===== src/rtl/change_dispenser_pkg.sv =====
// Shared coin values, FSM states and coin-select encoding for the change dispenser.
// Also used by the vending-machine controller and the benches.
package change_dispenser_pkg;

  localparam int unsigned COIN_Q = 5;
  localparam int unsigned COIN_D = 2;
  localparam int unsigned COIN_N = 1;

  typedef enum logic [2:0] {
    ST_IDLE   = 3'd0,
    ST_SELECT = 3'd1,
    ST_PULSE  = 3'd2,
    ST_GAP    = 3'd3,
    ST_DONE   = 3'd4
  } state_e;

  // One-hot solenoid select {quarter, dime, nickel}
  typedef enum logic [2:0] {
    SEL_NONE = 3'b000,
    SEL_N    = 3'b001,
    SEL_D    = 3'b010,
    SEL_Q    = 3'b100
  } coin_sel_e;

  function automatic int unsigned coin_value(input coin_sel_e sel);
    case (sel)
      SEL_Q:   coin_value = COIN_Q;
      SEL_D:   coin_value = COIN_D;
      SEL_N:   coin_value = COIN_N;
      default: coin_value = 0;
    endcase
  endfunction

endpackage


===== src/rtl/change_dispenser_pulse_timer.sv =====
// Loadable down-counter with zero flag; times both the pulse and the gap phases.
module change_dispenser_pulse_timer #(
  parameter int unsigned W = 1
) (
  input  logic         clk,
  input  logic         rst,
  input  logic         load,
  input  logic         dec,
  input  logic [W-1:0] load_val,
  output logic         zero_c
);

  logic [W-1:0] count_q;
  logic [W-1:0] count_d;

  always_comb begin
    count_d = count_q;
    if (load) begin
      count_d = load_val;
    end else if (dec && (count_q != '0)) begin
      count_d = count_q - W'(1);
    end
  end

  always_ff @(posedge clk or posedge rst) begin
    if (rst) begin
      count_q <= '0;
    end else begin
      count_q <= count_d;
    end
  end

  assign zero_c = (count_q == '0);

endmodule


===== src/rtl/change_dispenser.sv =====
// Greedy coin-change dispenser: steers one timed pulse at a time to the quarter/dime/nickel solenoid.
// Optional per-transaction coin tally outputs under `define CHANGE_DISP_TALLY_EN.
module change_dispenser
  import change_dispenser_pkg::*;
#(
  parameter int unsigned AMT_W     = 6,
  parameter int unsigned PULSE_LEN = 2,
  parameter int unsigned GAP_LEN   = 1
) (
  input  logic             clk,
  input  logic             rst,
  input  logic             start,
  input  logic [AMT_W-1:0] amount,
  output logic             busy,
  output logic             done,
  output logic             disp_q,
  output logic             disp_d,
  output logic             disp_n
`ifdef CHANGE_DISP_TALLY_EN
  ,
  output logic [AMT_W-1:0] q_cnt,
  output logic [AMT_W-1:0] d_cnt,
  output logic [AMT_W-1:0] n_cnt
`endif
);

  localparam int unsigned TMR_MAX = (PULSE_LEN > GAP_LEN) ? PULSE_LEN : GAP_LEN;
  localparam int unsigned TMR_W   = (TMR_MAX > 1) ? $clog2(TMR_MAX) : 1;

  state_e           state_q, state_d;
  logic [AMT_W-1:0] rem_q, rem_d;
  coin_sel_e        sel_q, sel_d;
  logic             busy_q, busy_d;
  logic             done_q, done_d;
  coin_sel_e        coin_c;
  logic             tmr_load_c;
  logic             tmr_dec_c;
  logic [TMR_W-1:0] tmr_val_c;
  logic             tmr_zero_c;

  change_dispenser_pulse_timer #(
    .W (TMR_W)
  ) u_timer (
    .clk      (clk),
    .rst      (rst),
    .load     (tmr_load_c),
    .dec      (tmr_dec_c),
    .load_val (tmr_val_c),
    .zero_c   (tmr_zero_c)
  );

  // Greedy pick from what is still owed
  always_comb begin
    coin_c = SEL_NONE;
    if (rem_q >= AMT_W'(COIN_Q)) begin
      coin_c = SEL_Q;
    end else if (rem_q >= AMT_W'(COIN_D)) begin
      coin_c = SEL_D;
    end else if (rem_q != '0) begin
      coin_c = SEL_N;
    end
  end

  always_comb begin
    state_d    = state_q;
    rem_d      = rem_q;
    sel_d      = sel_q;
    tmr_load_c = 1'b0;
    tmr_dec_c  = 1'b0;
    tmr_val_c  = '0;
    case (state_q)
      ST_IDLE: begin
        if (start) begin
          rem_d   = amount;
          state_d = ST_SELECT;
        end
      end
      ST_SELECT: begin
        if (rem_q == '0) begin
          state_d = ST_DONE;
        end else begin
          sel_d      = coin_c;
          rem_d      = rem_q - AMT_W'(coin_value(coin_c));
          tmr_load_c = 1'b1;
          tmr_val_c  = TMR_W'(PULSE_LEN - 1);
          state_d    = ST_PULSE;
        end
      end
      ST_PULSE: begin
        if (tmr_zero_c) begin
          sel_d      = SEL_NONE;
          tmr_load_c = 1'b1;
          tmr_val_c  = TMR_W'(GAP_LEN - 1);
          state_d    = ST_GAP;
        end else begin
          tmr_dec_c = 1'b1;
        end
      end
      ST_GAP: begin
        if (tmr_zero_c) begin
          state_d = ST_SELECT;
        end else begin
          tmr_dec_c = 1'b1;
        end
      end
      ST_DONE: begin
        state_d = ST_IDLE;
      end
      default: begin
        state_d = ST_IDLE;
        sel_d   = SEL_NONE;
      end
    endcase
    busy_d = (state_d != ST_IDLE);
    done_d = (state_d == ST_DONE);
  end

  always_ff @(posedge clk or posedge rst) begin
    if (rst) begin
      state_q <= ST_IDLE;
      rem_q   <= '0;
      sel_q   <= SEL_NONE;
      busy_q  <= 1'b0;
      done_q  <= 1'b0;
    end else begin
      state_q <= state_d;
      rem_q   <= rem_d;
      sel_q   <= sel_d;
      busy_q  <= busy_d;
      done_q  <= done_d;
    end
  end

  assign busy   = busy_q;
  assign done   = done_q;
  assign disp_q = (sel_q == SEL_Q);
  assign disp_d = (sel_q == SEL_D);
  assign disp_n = (sel_q == SEL_N);

`ifdef CHANGE_DISP_TALLY_EN
  logic [AMT_W-1:0] q_cnt_q, q_cnt_d;
  logic [AMT_W-1:0] d_cnt_q, d_cnt_d;
  logic [AMT_W-1:0] n_cnt_q, n_cnt_d;

  // Count lands together with the pulse rising, so it is visible in the first pulse cycle
  always_comb begin
    q_cnt_d = q_cnt_q;
    d_cnt_d = d_cnt_q;
    n_cnt_d = n_cnt_q;
    if ((state_q == ST_IDLE) && start) begin
      q_cnt_d = '0;
      d_cnt_d = '0;
      n_cnt_d = '0;
    end else if ((state_q == ST_SELECT) && (rem_q != '0)) begin
      case (coin_c)
        SEL_Q:   q_cnt_d = q_cnt_q + AMT_W'(1);
        SEL_D:   d_cnt_d = d_cnt_q + AMT_W'(1);
        SEL_N:   n_cnt_d = n_cnt_q + AMT_W'(1);
        default: q_cnt_d = q_cnt_q;
      endcase
    end
  end

  always_ff @(posedge clk or posedge rst) begin
    if (rst) begin
      q_cnt_q <= '0;
      d_cnt_q <= '0;
      n_cnt_q <= '0;
    end else begin
      q_cnt_q <= q_cnt_d;
      d_cnt_q <= d_cnt_d;
      n_cnt_q <= n_cnt_d;
    end
  end

  assign q_cnt = q_cnt_q;
  assign d_cnt = d_cnt_q;
  assign n_cnt = n_cnt_q;
`endif

endmodule


===== config.mk =====
export PLATFORM = ihp-sg13g2
export DESIGN_NAME = change_dispenser
export DESIGN_NICKNAME = d
export VERILOG_FILES = /design/src/rtl/change_dispenser_pkg.sv /design/src/rtl/change_dispenser_pulse_timer.sv /design/src/rtl/change_dispenser.sv
export SDC_FILE = /design/constraint.sdc
export NUM_CORES = 1
export LEC_CHECK = 0
export BUFFER_PORTS_ARGS = -buffer_cell sg13g2_buf_2
export CELL_PAD_IN_SITES_DETAIL_PLACEMENT = 1
export CELL_PAD_IN_SITES_GLOBAL_PLACEMENT = 2
export CORE_MARGIN = 20
export CORE_UTILIZATION = 37
export CTS_BUF_LIST = sg13g2_buf_2
export DETAILED_ROUTE_END_ITERATION = 8
export PLACE_DENSITY = 0.84
export SKIP_LAST_GASP = 1
export SLEW_MARGIN = 20
export SYNTH_ARGS = -nofsm -noshare
export SYNTH_HDL_FRONTEND = slang
export SYNTH_SLANG_ARGS = --single-unit

===== constraint.sdc =====
create_clock -name clk -period 1.33 [get_ports clk]
set_input_delay 0.133 -clock clk [delete_from_list [all_inputs] [get_ports clk]]
set_output_delay 0.133 -clock clk [all_outputs]
set_load 0.005 [all_outputs]

==> results of run 1 <==
worst max-delay path by stage:
stage / slack, ps / end / start
2_1_floorplan: 330 / rem_q[0]$_DFFE_PP0P_ / done$_DFF_PP0_
3_3_place_gp: 280 / rem_q[0]$_DFFE_PP0P_ / state_q[1]$_DFF_PP0_
3_5_place_dp: 230 / rem_q[0]$_DFFE_PP0P_ / state_q[1]$_DFF_PP0_
4_1_cts: 230 / rem_q[0]$_DFFE_PP0P_ / state_q[1]$_DFF_PP0_
5_1_grt: 160 / rem_q[0]$_DFFE_PP0P_ / state_q[1]$_DFF_PP0_
6_report: 230 / rem_q[0]$_DFFE_PP0P_ / state_q[1]$_DFF_PP0_
worst max-delay path: cells and delay by family (launching register included):
family          cells  cell delay, ps
simple gates        2             410
mux                 1             220
compound gates      1             110
flops               1             250
flip-flops by register name, summed over array words and instances (netlist names):
register	flops
done	1
u_timer.count_q	1
state_q	2
rem_q	6
sel_q	3
busy	1
metrics by stage:
step	power (mW)	setup WS, ps	hold slack (ps)	instances
final	1.69	233	115	116
after global routing	1.81	155	113	116
after CTS	1.70	226	114	116
after detailed placement	1.57	233	312	113
after global placement	1.56	281	305	113
after floorplan	1.39	328	229	99
final cells by class:
cell class / count / area (sq um)
clock buffers: 3 / 27.2
repair buffers: 15 / 134
fillers: 282 / 2180
inverters: 13 / 70.8
flip-flops and latches: 14 / 686
multi-input cells: 71 / 704
Yosys cell counts, drive strengths merged:
cell,count
nand4,2
dfrbpq,14
nand3b,2
nor2,8
a21oi,8
nand3,5
buf,1
a22oi,2
nor2b,1
and2,1
a21o,4
inv,13
a221oi,2
or4,1
nor3,7
nand2b,2
nand2,8
nor4,3
or2,2
o21ai,11
mux2,2
kinds of logic after synthesis:
logic type / Yosys count
AND/OR/NAND/NOR: 42
flip-flops: 14
buffers and inverters: 14
AO/OA/AOI/OAI: 27
multiplexers: 2
layer usage:
| metal | part of all wire | GRT usage | routed length (um) |
|---|---|---|---|
| Metal5 | 0 | 0 | 0 |
| Metal3 | 0.41 | 0.0546 | 1190 |
| Metal2 | 0.57 | 0.111 | 1650 |
| Metal4 | 0.017 | 0 | 50 |
where the power goes:
| part | switching (mW) | internal, mW |
|---|---|---|
| Clock | 0.0824 | 0.0455 |
| Combinational | 0.351 | 0.264 |
| Sequential | 0.136 | 0.811 |
| Total | 0.569 | 1.12 |
==> metrics.log, run 1 <==
INFO  metric run_status = finished clean
INFO  metric antenna_found_initial = 0
INFO  metric yosysTopAreaCellShare = 0.462
INFO  metric crit_chain = or2_2 > nor3_2 > mux2_1 > a21o_1
INFO  metric critical_path.slowest_cell = dfrbpq_1
INFO  metric path_clk_slew = about 80 ps
INFO  metric detail_route.iter0.violations = 53
INFO  metric first_global_vias = about 800
INFO  metric fin_crit_sh = 0.825
INFO  metric die_area = ~11000 sq um
INFO  metric layout-area-overhead-vs-synth = 9.29%
INFO  metric residual_drc_count = 0
INFO  metric clock_tree_from_tritoncts = built
INFO  metric r2r_start = state_q[1]$_DFF_PP0_
INFO  metric power_per_cell_area = 1040 nW/um^2
INFO  metric setup_violations = 0
INFO  metric crit_required = around 1400 ps
INFO  metric worstReg2RegEnd = rem_q[0]$_DFFE_PP0P_
INFO  metric postSynthRegisterBits = 14
INFO  metric synth_compound_gate_area_share = 0.185
INFO  metric unrepaired_setup_endpoints_after_global_routing = false
INFO  metric die_y = just over 100 um
INFO  metric cts.sink_count = 14
INFO  metric finalHoldViolCount = 0
INFO  metric post-route-cell-area = roughly 1600 sq um
INFO  metric holdCritPathClass = primary input to register
INFO  metric cts_resized = 0
INFO  metric worstSkewPairLatency = between 150 and 200 ps
INFO  metric synth_fp_nets = between 100 and 150
INFO  metric synth.mux.area_fraction = 0.0245
INFO  metric commonest_non_fill_non_tap_cells_in_the_layout = buf_2 (17), dfrbpq_1 (14), inv_1 (13)
INFO  metric global_route_wire_length_before_repair = around 4.8 mm
INFO  metric maxCapViolations = 0
INFO  metric clk_root_buffer_cell = buf_2
INFO  metric design.portCount = 14
INFO  metric num_rows = 16
INFO  metric die-width = 103 um
INFO  metric drt_first_pass_iters = 4
INFO  metric grt-ovfl-total = 0
INFO  metric min_period = ~1100 ps
INFO  metric finish.net_count = between 100 and 150
INFO  metric fin_worst_skew = ~4.9 ps
INFO  metric dpl.hpwl = 2.28 mm
INFO  metric post_cts_hold_buffer_count = 0
INFO  metric ys_types = 24
INFO  metric utilization = 0.427
INFO  metric layout.cells.most_common = buf_2
INFO  metric hold_end = rem_q[5]$_DFFE_PP0P_
INFO  metric wl_per_cell = 25.0 um
INFO  metric cpPeakStageDelay = 250 ps
INFO  metric fanout_violations = 0
INFO  metric synthesis.instances = between 90 and 100
INFO  metric worst_r2r_path_depth = 4
INFO  metric cts.repair_timing.setup_buffer_count = 0
INFO  metric dominant_combinational_cell_family_by_area_after_synthesis = simple AND/OR/NAND/NOR gates
INFO  metric grt_util_all_layers = 0.0395
INFO  metric post_synth_instance_area = between 1000 and 1500 sq um
INFO  metric worst_ep_arrival_time = about 1200 ps
INFO  metric fp.coreArea = about 3800 sq um
INFO  metric insertedDiodeCount = 0
INFO  metric path_max_fanout = 8
INFO  metric slew_viol_final = 0
INFO  metric finalWirelength = slightly below 3 mm
INFO  metric synth_warnings = 1
INFO  metric drive_gt1_frac = 0.172
INFO  metric cp-start-kind = register
INFO  metric cts_max_path_buffers = 2
INFO  metric register_to_register_path_setup_slack = approximately 230 ps
INFO  metric end_kind = register
INFO  metric place.gp.congestion = 0.479
INFO  metric port_buffers = 13
INFO  metric worst_slew_margin_rel = 0.851
INFO  metric well_tap_count = 0
INFO  metric synth_area_leader_cell = dfrbpq_1
INFO  metric tightestPinTransition = between 300 and 400 ps
INFO  metric post_synth.cell_area_avg = 15.0 sq um
INFO  metric vias_per_cell = 6.51
INFO  metric cts_htree_levels = 1
INFO  metric numCtsBuffers = 3
INFO  metric timing.hold.worst_path_depth = 3
INFO  metric fmaxAchievable = 0.911 GHz
INFO  metric worstSetupPathType = register to register
INFO  metric totalNegativeSetupSlack = 0 ps
INFO  metric power_leakage = approximately 130 nW
INFO  metric ir_worst_vdd = 4.50 mV
INFO  metric top_cells_by_area_in_the_synthesized_netlist = dfrbpq_1 (46%), o21ai_1 (6.7%), a21oi_1 (4.9%)
INFO  metric synth-xor-area-share = 0
INFO  metric drt.antenna.violating_nets = 0
INFO  metric grt_start_max_net_pins = 9
INFO  metric via_count = roughly 760
INFO  metric start_util = 0.390
INFO  metric dpl-instance-area = approximately 1600 sq um
INFO  metric synth_simple_gate_area_frac = 0.265
INFO  metric holdCritStartpoint = amount[5]
INFO  metric synth.yosys.seq_area_share = 0.462
No activity file was read; power rests on OpenSTA's default activity.
==> inputs of run 2 (changes only) <==
--- a/config.mk
+++ b/config.mk
@@ -9,10 +9,10 @@
 export CELL_PAD_IN_SITES_DETAIL_PLACEMENT = 1
 export CELL_PAD_IN_SITES_GLOBAL_PLACEMENT = 2
 export CORE_MARGIN = 20
-export CORE_UTILIZATION = 37
+export CORE_UTILIZATION = 33
 export CTS_BUF_LIST = sg13g2_buf_2
 export DETAILED_ROUTE_END_ITERATION = 8
-export PLACE_DENSITY = 0.84
+export PLACE_DENSITY = 0.79
 export SKIP_LAST_GASP = 1
 export SLEW_MARGIN = 20
 export SYNTH_ARGS = -nofsm -noshare
==> constraint.sdc (replaced) <==
create_clock -name clk -period 1 [get_ports clk]
set_input_delay 0.1 -clock clk [delete_from_list [all_inputs] [get_ports clk]]
set_output_delay 0.1 -clock clk [all_outputs]
set_load 0.005 [all_outputs]
==> run 2 against run 1 <==
  * First-iteration DRC count grew 55%
  * Final area grew 11%
  * Global-route usage grew 0.50 points
  * Critical path type unchanged
  * Register-to-register slack lost 220 ps
  * Routed wire length grew 21%
  * Final cell count grew 17%
==> metrics.log, run 2 (same netlist as run 1, synthesis figures left out) <==
INFO  metric grt-ovfl-total = 0 (unchanged)
INFO  metric die_y = 107 um (was 103 um)
INFO  metric run_status = finished clean (unchanged)
INFO  metric critical_path.top_delay_family = compound AO/OA/AOI/OAI gates (was simple AND/OR/NAND/NOR gates)
INFO  metric path_max_fanout = 6 (was 8)
INFO  metric place_ws = -0.132 ps (was 233 ps)
INFO  metric grt_start_max_net_pins = 9 (unchanged)
INFO  metric drt_first_pass_iters = 4 (unchanged)
INFO  metric regs_by_ff_count = rem_q: 6 flops, sel_q: 3 flops, state_q: 2 flops (unchanged)
INFO  metric path_clk_slew = 80 ps (about the same)
INFO  metric worst_r2r_path_depth = 4 (unchanged)
INFO  metric top_layer = Metal4 (unchanged)
INFO  metric die-width = 107 um (was 103 um)
INFO  metric critical_path.most_common_cell = a221oi_1
INFO  metric top_register = rem_q (unchanged)
INFO  metric cts_htree_levels = 1 (unchanged)
INFO  metric unrepaired_setup_endpoints_after_global_routing = true (was false)
INFO  metric tightestPinTransition = 218 ps (was 374 ps)
INFO  metric netSwitchingFraction = 0.343 (was 0.337)
INFO  metric via_count = 816 (was 755)
INFO  metric power.combinational.fraction = 0.439 (was 0.364)
INFO  metric fin_crit_sh = 0.991 (was 0.825)
INFO  metric cpPeakStageDelay = 230 ps (was 250 ps)
INFO  metric clk_root_buffer_cell = buf_2 (unchanged)
INFO  metric start_util = 0.346 (was 0.390)
INFO  metric cts.sink_count = 14 (unchanged)
INFO  metric setup_violations = 0 (unchanged)
INFO  metric dpl.hpwl = 2.80 mm (was 2.28 mm)
INFO  metric totalNegativeSetupSlack = 0 ps (unchanged)
INFO  metric crit_chain = or2_1 > a221oi_1 > mux2_1 > a221oi_1 (was or2_2 > nor3_2 > mux2_1 > a21o_1)
INFO  metric final.fill_count = 334 (was 282)
INFO  metric post_cts_hold_buffer_count = 0 (unchanged)
INFO  metric register_to_register_path_setup_slack = 9 ps (was 230 ps)
INFO  metric port_buffers = 13 (unchanged)
INFO  metric global_route_wire_length_before_repair = 5.51 mm (was 4.75 mm)
INFO  metric design.portCount = 14 (unchanged)
INFO  metric maxCapViolations = 0 (unchanged)
INFO  metric critical_path_cell_count = 4 (unchanged)
INFO  metric final_critical_path_setup_slack = 9.20 ps (was 233 ps)
INFO  metric dr_wl_metal4 = 98 um (was 50 um)
INFO  metric power_per_cell_area = 1380 nW/um^2 (was 1040 nW/um^2)
INFO  metric place.gp.congestion = 0.482 (was 0.479)
INFO  metric drt.antenna.violating_nets = 0 (unchanged)
INFO  metric clock_tree_from_tritoncts = built (unchanged)
INFO  metric wl_metal3 = 1.45 mm (was 1.19 mm)
INFO  metric cp-start-kind = register (unchanged)
INFO  metric share_seq_of_total_power = 0.491 (was 0.560)
INFO  metric drive_gt1_frac = 0.221 (was 0.172)
INFO  metric power_leakage = 145 nW (was 130 nW)
INFO  metric fmaxAchievable = 1.01 GHz (was 0.911 GHz)
INFO  metric insertedDiodeCount = 0 (unchanged)
INFO  metric finalHoldViolCount = 0 (unchanged)
INFO  metric die_area = 11500 sq um (was 10700 sq um)
INFO  metric min_period = 991 ps (was 1100 ps)
INFO  metric layout.cells.most_common = buf_2 (unchanged)
INFO  metric finish.net_count = 147 (was 127)
INFO  metric ir_worst_vdd = 13.2 mV (was 4.50 mV)
INFO  metric worst_slew_margin_rel = 0.913 (was 0.851)
INFO  metric residual_drc_count = 0 (unchanged)
INFO  metric fin_total_pwr = 2.49 mW (was 1.69 mW)
INFO  metric num_rows = 17 (was 16)
INFO  metric worst_ep_arrival_time = 1030 ps (was 1170 ps)
INFO  metric crit_required = 1040 ps (was 1410 ps)
INFO  metric well_tap_count = 0 (unchanged)
INFO  metric vias_per_cell = 6.00 (was 6.51)
INFO  metric grt_util_all_layers = 0.0444 (was 0.0395)
INFO  metric commonest_non_fill_non_tap_cells_in_the_layout = buf_2 (20), buf_1 (17), inv_1 (13) (was buf_2 (17), dfrbpq_1 (14), inv_1 (13))
INFO  metric netSwitchingPower = 853 uW (was 569 uW)
INFO  metric numCtsBuffers = 3 (unchanged)
INFO  metric worstSetupPathType = register to register (unchanged)
INFO  metric first_global_vias = 859 (was 798)
INFO  metric cts_max_path_buffers = 2 (unchanged)
INFO  metric wl_per_cell = 25.8 um (was 25.0 um)
INFO  metric internal_power = 1.63 mW (was 1.12 mW)
INFO  metric largest_register_ff_count = 6 (unchanged)
INFO  metric buffers_plus_inverters_on_the_worst_setup_path = 0 (unchanged)
INFO  metric detail_route.iter0.violations = 82 (was 53)
INFO  metric metal2Wirelength = 1.96 mm (was 1.65 mm)
INFO  metric layout-area-overhead-vs-synth = 21.6% (was 9.29%)
INFO  metric critical_path.slowest_cell = dfrbpq_2 (was dfrbpq_1)
INFO  metric antenna_found_initial = 0 (unchanged)
INFO  metric p_clk_frac = 0.070 (was 0.076)
INFO  metric timing.hold.worst_path_depth = 3 (unchanged)
INFO  metric slew_viol_final = 0 (unchanged)
INFO  metric fin_worst_skew = 2.09 ps (was 4.92 ps)
INFO  metric finalWirelength = 3.51 mm (was 2.90 mm)
INFO  metric fanout_violations = 0 (unchanged)
INFO  metric fp.coreArea = 4290 sq um (was 3800 sq um)
INFO  metric worstSkewPairLatency = 170 ps (was 180 ps)
INFO  metric end_kind = register (unchanged)
INFO  metric holdCritPathClass = primary input to register (unchanged)
==> run 2: power groups by stage <==
stage                     Combinational, mW  Sequential [mW]  Clock, mW
after global routing                   1.23             1.24      0.198
after global placement                 1.00             1.22          0
after floorplan                       0.614             1.23          0
final                                  1.09             1.22      0.174
after CTS                              1.06             1.21      0.181
after detailed placement               1.03             1.23          0
==> run 2: worst reg2reg max path, stage by stage (launching register included) <==
cell	delay, ps
dfrbpq_2	230
or2_1	130
a221oi_1	190
mux2_1	210
a221oi_1	90
==> run 2: cell type report <==
class,count,area (sq um),area share
clock buffer,3,27.2,0.0151
inverter,13,70.8,0.0392
multi-input combinational,71,715,0.396
sequential,14,691,0.383
timing repair buffer,35,301,0.167
==> run 2: worst paths after layout <==
| path | end | from |
|---|---|---|
| worst max-delay path | rem_q[4]$_DFFE_PP0P_ | rem_q[0]$_DFFE_PP0P_ |
| worst min-delay path | rem_q[5]$_DFFE_PP0P_ | amount[5] |
| worst max register to register | rem_q[4]$_DFFE_PP0P_ | rem_q[0]$_DFFE_PP0P_ |
| worst min register to register | u_timer.count_q$_DFFE_PP0P_ | u_timer.count_q$_DFFE_PP0P_ |
| max in group asynchronous | done$_DFF_PP0_ | rst |
| min in group asynchronous | rem_q[4]$_DFFE_PP0P_ | rst |
==> run 2: routing by layer <==
metal | track usage | up-vias
Metal1 | - | 439
Metal2 | 0.120 | 362
Metal3 | 0.0650 | 15
Metal4 | 0 | 0
Metal5 | 0 | -
==> run 2: per-stage QoR <==
step | std cells | cell area, sq um | util | hold WS (ps)
after global placement | 128 | 1720 | 0.402 | 279
after CTS | 134 | 1780 | 0.414 | 76.0
after detailed placement | 128 | 1720 | 0.402 | 275
after floorplan | 99 | 1480 | - | 196
after global routing | 136 | 1810 | 0.421 | 68.6
final | 136 | 1810 | 0.421 | 78.7
==> run 2: what timing repair did <==
item,in CTS,in global routing
pin swaps,2,1
resized for setup,1,5
setup buffers,3,2
endpoints found under the setup margin,4,9
gates cloned,0,0
